[config.mk]
export PLATFORM = asap7
export DESIGN_NAME = register_file
export DESIGN_NICKNAME = d
export VERILOG_FILES = /design/src/rtl/mips_pkg.sv /design/src/rtl/regfile_read_port.sv /design/src/rtl/register_file.sv
export SDC_FILE = /design/constraint.sdc
export NUM_CORES = 2
export LEC_CHECK = 0
export BUFFER_PORTS_ARGS = -buffer_cell BUFx2_ASAP7_75t_R
export CORE_ASPECT_RATIO = 0.6
export CORE_MARGIN = 3
export CORE_UTILIZATION = 46
export CORNER = BC
export DETAILED_ROUTE_END_ITERATION = 8
export PLACE_DENSITY = 0.74
export SYNTH_ARGS = -nofsm -noshare
export SYNTH_HDL_FRONTEND = slang
export SYNTH_SLANG_ARGS = --single-unit
[constraint.sdc]
# times in ps, capacitances in fF
create_clock -name clk -period 3130 [get_ports clk]
set_input_delay 156.5 -clock clk [delete_from_list [all_inputs] [get_ports clk]]
set_output_delay 156.5 -clock clk [all_outputs]
set_load 2 [all_outputs]
[src/rtl/mips_pkg.sv]
// Shared MIPS datapath definitions: register file geometry and types.
package mips_pkg;

  localparam int unsigned REG_DATA_W = 32;
  localparam int unsigned REG_ADDR_W = 5;
  localparam int unsigned NUM_REGS   = 32;

  typedef logic [REG_ADDR_W-1:0] reg_addr_t;
  typedef logic [REG_DATA_W-1:0] reg_data_t;

  localparam reg_addr_t ZERO_REG = 5'd0;

endpackage : mips_pkg

[src/rtl/regfile_read_port.sv]
// One combinational read port of the register file.
// Zero-register override always applies. Write-to-read forwarding of the
// in-flight write is compiled in when REGFILE_BYPASS_EN is defined.
module regfile_read_port
  import mips_pkg::*;
#(
  parameter int unsigned DATA_W = REG_DATA_W,
  parameter int unsigned ADDR_W = REG_ADDR_W
) (
  input  logic [DATA_W-1:0] regs [2**ADDR_W],
  input  logic [ADDR_W-1:0] addr,
  input  logic              rst,
  input  logic              wr_en,
  input  logic [ADDR_W-1:0] wr_addr,
  input  logic [DATA_W-1:0] wr_data,
  output logic [DATA_W-1:0] data
);

`ifdef REGFILE_BYPASS_EN
  logic bypass_hit;

  // Forward the pending write when it targets this port's (nonzero) index.
  always_comb begin
    bypass_hit = 1'b0;
    if (!rst && wr_en && (wr_addr != '0) && (wr_addr == addr)) begin
      bypass_hit = 1'b1;
    end
  end
`else
  // Write-side inputs are only consumed by the forwarding path.
  logic unused_wr;
  assign unused_wr = ^{rst, wr_en, wr_addr, wr_data};
`endif

  // Read mux with index 0 forced to zero.
  always_comb begin
    data = regs[addr];
`ifdef REGFILE_BYPASS_EN
    if (bypass_hit) begin
      data = wr_data;
    end
`endif
    if (addr == '0) begin
      data = '0;
    end
  end

endmodule : regfile_read_port

[src/rtl/register_file.sv]
// 2^ADDR_W x DATA_W MIPS register file: two combinational read ports, one
// clocked write port, register 0 hardwired to zero, asynchronous reset.
// Optional same-cycle write forwarding: define REGFILE_BYPASS_EN.
module register_file
  import mips_pkg::*;
#(
  parameter int unsigned DATA_W = REG_DATA_W,
  parameter int unsigned ADDR_W = REG_ADDR_W
) (
  input  logic              clk,
  input  logic              rst,
  input  logic              RegWrite,
  input  logic [ADDR_W-1:0] read_reg_1,
  input  logic [ADDR_W-1:0] read_reg_2,
  input  logic [ADDR_W-1:0] write_reg,
  input  logic [DATA_W-1:0] write_data,
  output logic [DATA_W-1:0] out_data_1,
  output logic [DATA_W-1:0] out_data_2
);

  localparam int unsigned DEPTH = 2**ADDR_W;

  logic [DATA_W-1:0] regs [DEPTH];

  // Storage: async clear, write on rising edge unless targeting index 0.
  always_ff @(posedge clk or posedge rst) begin
    if (rst) begin
      for (int i = 0; i < DEPTH; i++) begin
        regs[i] <= '0;
      end
    end else if (RegWrite && (write_reg != '0)) begin
      regs[write_reg] <= write_data;
    end
  end

  regfile_read_port #(
    .DATA_W (DATA_W),
    .ADDR_W (ADDR_W)
  ) u_port_1 (
    .regs    (regs),
    .addr    (read_reg_1),
    .rst     (rst),
    .wr_en   (RegWrite),
    .wr_addr (write_reg),
    .wr_data (write_data),
    .data    (out_data_1)
  );

  regfile_read_port #(
    .DATA_W (DATA_W),
    .ADDR_W (ADDR_W)
  ) u_port_2 (
    .regs    (regs),
    .addr    (read_reg_2),
    .rst     (rst),
    .wr_en   (RegWrite),
    .wr_addr (write_reg),
    .wr_data (write_data),
    .data    (out_data_2)
  );

endmodule : register_file

Yosys cells after proc, flatten, opt, wreduce, memory -nomap -nowiden
Index checks and enable logic that the tools add are counted.
- output and inout port bits: 64
- register bits: 1024
- word-level logic and storage cells: 55
- bitwise logic cells: 3
- mux-type cells: 11
- $lt $le $gt $ge: 4
- reductions and logical operators: 5
- operator list (cell ; count):
    1024-bit bitwise mux ; 1
    32-bit binary-select mux with 5-bit select ; 2
    32-bit two-way mux ; 7
    32-bit demux with 5-bit select ; 1
    6-bit >= comparator (second input constant) ; 3
    5-bit NOT with 6-bit output ; 3
    5-bit zero test ; 2
    6-bit by 1-bit less-than comparator with 1-bit output (second input constant) ; 1
    5-bit nonzero test ; 1
    1-bit logical AND ; 2

Longest topological paths before layout
- depth after elaboration: 6
- depth in mapped cells: 9

Modules after synthesis
Synthesis repeated with hierarchy kept, for this count alone.
- cell total of the unflattened synthesis: 8158
- area total of the unflattened synthesis: 991.294 µm²
- modules (own cells, without submodules) (module ; cells an instance ; times used ; area an instance (µm²)):
    register_file ; 4348 ; 1 ; 642.949
    regfile_read_port ; 1905 ; 2 ; 174.173

Least setup slack after synthesis
Ideal clock, no wire load.
- path type: input-to-output
- start: input port read_reg_2[1]
- end: output port out_data_2[0]
- arrival: 302.0 ps
- stages: 7
- path slack: 2671.5 ps
- data required time: 2973.5 ps
- path through: BUFx6f BUFx3 BUFx2 BUFx2 OA211x2 OR4x1 OA21x2
- word-level cells in the longest chain between the ends: 5
- RTL lines (item ; line ; RTL):
    start: declaration ; register_file.sv:14 ; input logic [ADDR_W-1:0] read_reg_2,
    5-bit NOT with 6-bit output (implied by the code) ; regfile_read_port.sv:37 ; data = regs[addr];
    32-bit binary-select mux with 5-bit select ; regfile_read_port.sv:37 ;
    32-bit two-way mux (implied by the code) (2 in series) ; regfile_read_port.sv:37 ;
    32-bit two-way mux * ; regfile_read_port.sv:43 ; if (addr == '0) begin
    end: declaration ; register_file.sv:18 ; output logic [DATA_W-1:0] out_data_2
Every way passes the cells marked *; elsewhere a longest branch is shown, timed or not. The select of a mux whose other input is x is not followed.

Worst setup path in the final report
- start: input port read_reg_2[0]
- end: output port out_data_2[3]
The elaborated chain is that of the path after synthesis.

==> run metrics <==
Post-DP HPWL=16700 µm; H-tree Lvls=2; CP max stage delay=77 ps; Final setup viols=0; DR WL/cell=3.71 µm; vias in the first global route=61700; TritonCTS Buffers=47; Setup CP Type=input pin to output pin; post-synthesis average cell area=0.132 µm²; CP delay by family, top=buffers and inverters; outcome=finished, violations left; Die X=64.0 µm; Regs by FF count=regs: 992 flops; Critical Path RT=2974 ps; Slew headroom=-11.1%; MaxCap Viol Count=0; Setup crit start kind=input pin; first drt pass iteration count=5; R2R cell count=2; FFs w/ async S/R, synth=100%; TritonCTS clock tree=done; mapped cell area=929 µm²; fin crit share=25.7%; Root Driver=BUFx16f; R2R Setup Slk=3027 ps; vias per cell=9.43; I/O pin count=114; routed wl M4=6620 µm; min Tclk post-route=804 ps; Main synth FF type=DFFASRHQNx1; Core Region=2000 µm²; DRC viols=0; Seq/Total Area, Yosys=40.5%; Final Max Slew Viols=107; placed cell area=946 µm²; clock sinks=992; Layout Nets=7617; Routed Antenna Nets=0; gr usage total=12.9%; Layout area overhead=4.57%; share of layout cells above drive strength 1=31.8%; number of diodes=0; Hold Path Cell Cnt=2; clk slew on worst S/H paths=19 ps; crit-path max FO=65; Die ar.=2610 µm²; #FFs+latches synth=992; violations in the final reports=max-slew violations; M3 wire length=13000 µm; post-synthesis instance total=7053; overall routed net length=29600 µm; critical path capture point type=output pin; Power, Total=1590 µW; PostCTS Resize Cnt=0; wl on M2=8960 µm; skew final=0 ps; worst path bufs/invs=5; Initial Util=46.4%; fmax=1240 MHz; RSZ-0062 raised after global routing=false; worst skew pair latency=74 ps; Rows=128; setup TNS=0 ps; worst path arrival time=647 ps; max FFs per register=992; Filler cells=9587; first-pass GRT wire length=41300 µm; highest ir drop seen on vdd=0.770 mV; Critical Path Stages=9; Hold Crit Class=register to register; YS warnings=1; hold-fix buffers at CTS=0; Final Hold Viols=0; largest net degree at the start of global routing=129; worst-margin pin slew=356 ps; IO buf count=113; Crit-path slowest cell=AND3x1; cell area after layout=972 µm²; routability-driven placement congestion ratio=0.612; total number of vias=75300; Die Span Y=40.8 µm; Max clock buf depth=3; GR Overflow Total=0; sequence of cells on the critical path=BUFx3, INVx3, BUFx6f, BUFx16f, AND3x1, OA211x2, OR4x1, OA21x2, BUFx2; post-synth cell types=29; PwrDens=1640 nW/µm²; drt initial violations=2834; register with the most flip-flops=regs; Leakage=0.502 µW; total setup buffers inserted after CTS=0
-- synthesized netlist by cell type, types with 2 or more instances --
cell	number	area (µm²)
BUFx3	110	9.62
OA211x2	740	86.3
AO221x1	116	16.9
OA33x2	18	2.62
NAND2x2	5	0.729
AND2x2	104	9.10
NOR2x1	97	8.49
AND3x1	105	9.19
OA22x2	5	0.729
BUFx12f	2	0.525
OR3x1	181	15.8
AOI21x1	4	0.467
BUFx6f	10	1.46
BUFx4f	12	1.40
INVx2	2	0.117
OR4x1	61	6.23
OA21x2	1184	121
INVx1	622	27.2
OR2x2	10	0.875
AO31x2	4	0.933
AO21x1	585	51.2
OA31x2	28	6.12
NAND2x1	1402	123
AOI221x1	44	8.98
DFFASRHQNx1	992	376
BUFx2	604	44.0
AO22x1	4	0.525
-- per-stage QoR --
stage	hold WS, ps	std cells	util (%)	setup WS (ps)
after floorplan	46.9	8044	-	1053
after global placement	48.0	7902	47.2	2387
after detailed placement	47.7	7902	47.2	2378
after CTS	48.3	7983	48.5	2378
after global routing	49.1	7985	48.5	2334
final	48.1	7985	48.5	2326
-- layer usage --
metal | GRT usage (%) | part of all wire (%) | up-vias
M2 | 30.6 | 30 | 41300
M6 | 0.0373 | 0.16 | 7
M5 | 2.50 | 3.3 | 43
M1 | - | - | 24200
M3 | 24.0 | 44 | 9078
M7 | 0.0360 | 0.047 | -
M4 | 6.44 | 22 | 800
-- worst paths after layout --
check | start | end
hold / removal | regs[928]$_DFFE_PP0P_ | regs[928]$_DFFE_PP0P_
hold reg to reg | regs[928]$_DFFE_PP0P_ | regs[928]$_DFFE_PP0P_
min in group asynchronous | rst | regs[660]$_DFFE_PP0P_
setup / recovery | read_reg_2[0] | out_data_2[3]
setup reg to reg | regs[772]$_DFFE_PP0P_ | regs[772]$_DFFE_PP0P_
max in group asynchronous | rst | regs[232]$_DFFE_PP0P_
-- worst register-to-register path, delay by kind of cell, from the launching register on --
| kind | cells | stage delay (ps) |
|---|---|---|
| AOI/OAI and AO/OA | 1 | 19 |
| DFF | 1 | 55 |
| and+or+nand+nor | 1 | 17 |
-- report_power, final --
part	internal [µW]	leakage [µW]	switching [µW]	total, µW
Sequential	575	0.122	90.0	665
Combinational	288	0.355	232	520
Clock	230	0.0252	175	405
-- cell families after synthesis --
family / Yosys count / share of synthesized area, %
compound gates: 2732 / 31.8
buf+inv: 1362 / 9.08
simple gates: 1966 / 18.6
other cells: 1 / 0.00471
flops: 992 / 40.5
-- layout by cell type, fill, tap and decap left out, types with 44 or more instances in the layout --
cell,netlist,layout
NOR2x1,97,97
OR3x1,181,181
BUFx24,0,44
AO21x1,585,585
AND2x2,104,104
BUFx2,604,117
INVx1,622,618
AND3x1,105,97
OA21x2,1184,1184
NAND2x1,1402,1397
OA211x2,740,740
DFFASRHQNx1,992,992
AO221x1,116,116
OR4x1,61,58
BUFx3,110,72
TIEHIx1,1,992
AOI221x1,44,44
-- final cells by class --
type                    count  area, µm²  share of cell area [%]
clock inverters            12       1.02                   0.105
tie cells                 992       43.4                    4.47
multi-input cells        4698        470                    48.3
repair buffers            212       19.2                    1.97
clock buffers              69       23.9                    2.46
flip-flops and latches    992        376                    38.7
inverters                 624       27.4                    2.82
well taps                 386       11.3                    1.16
(Power assumes the default switching activity.)
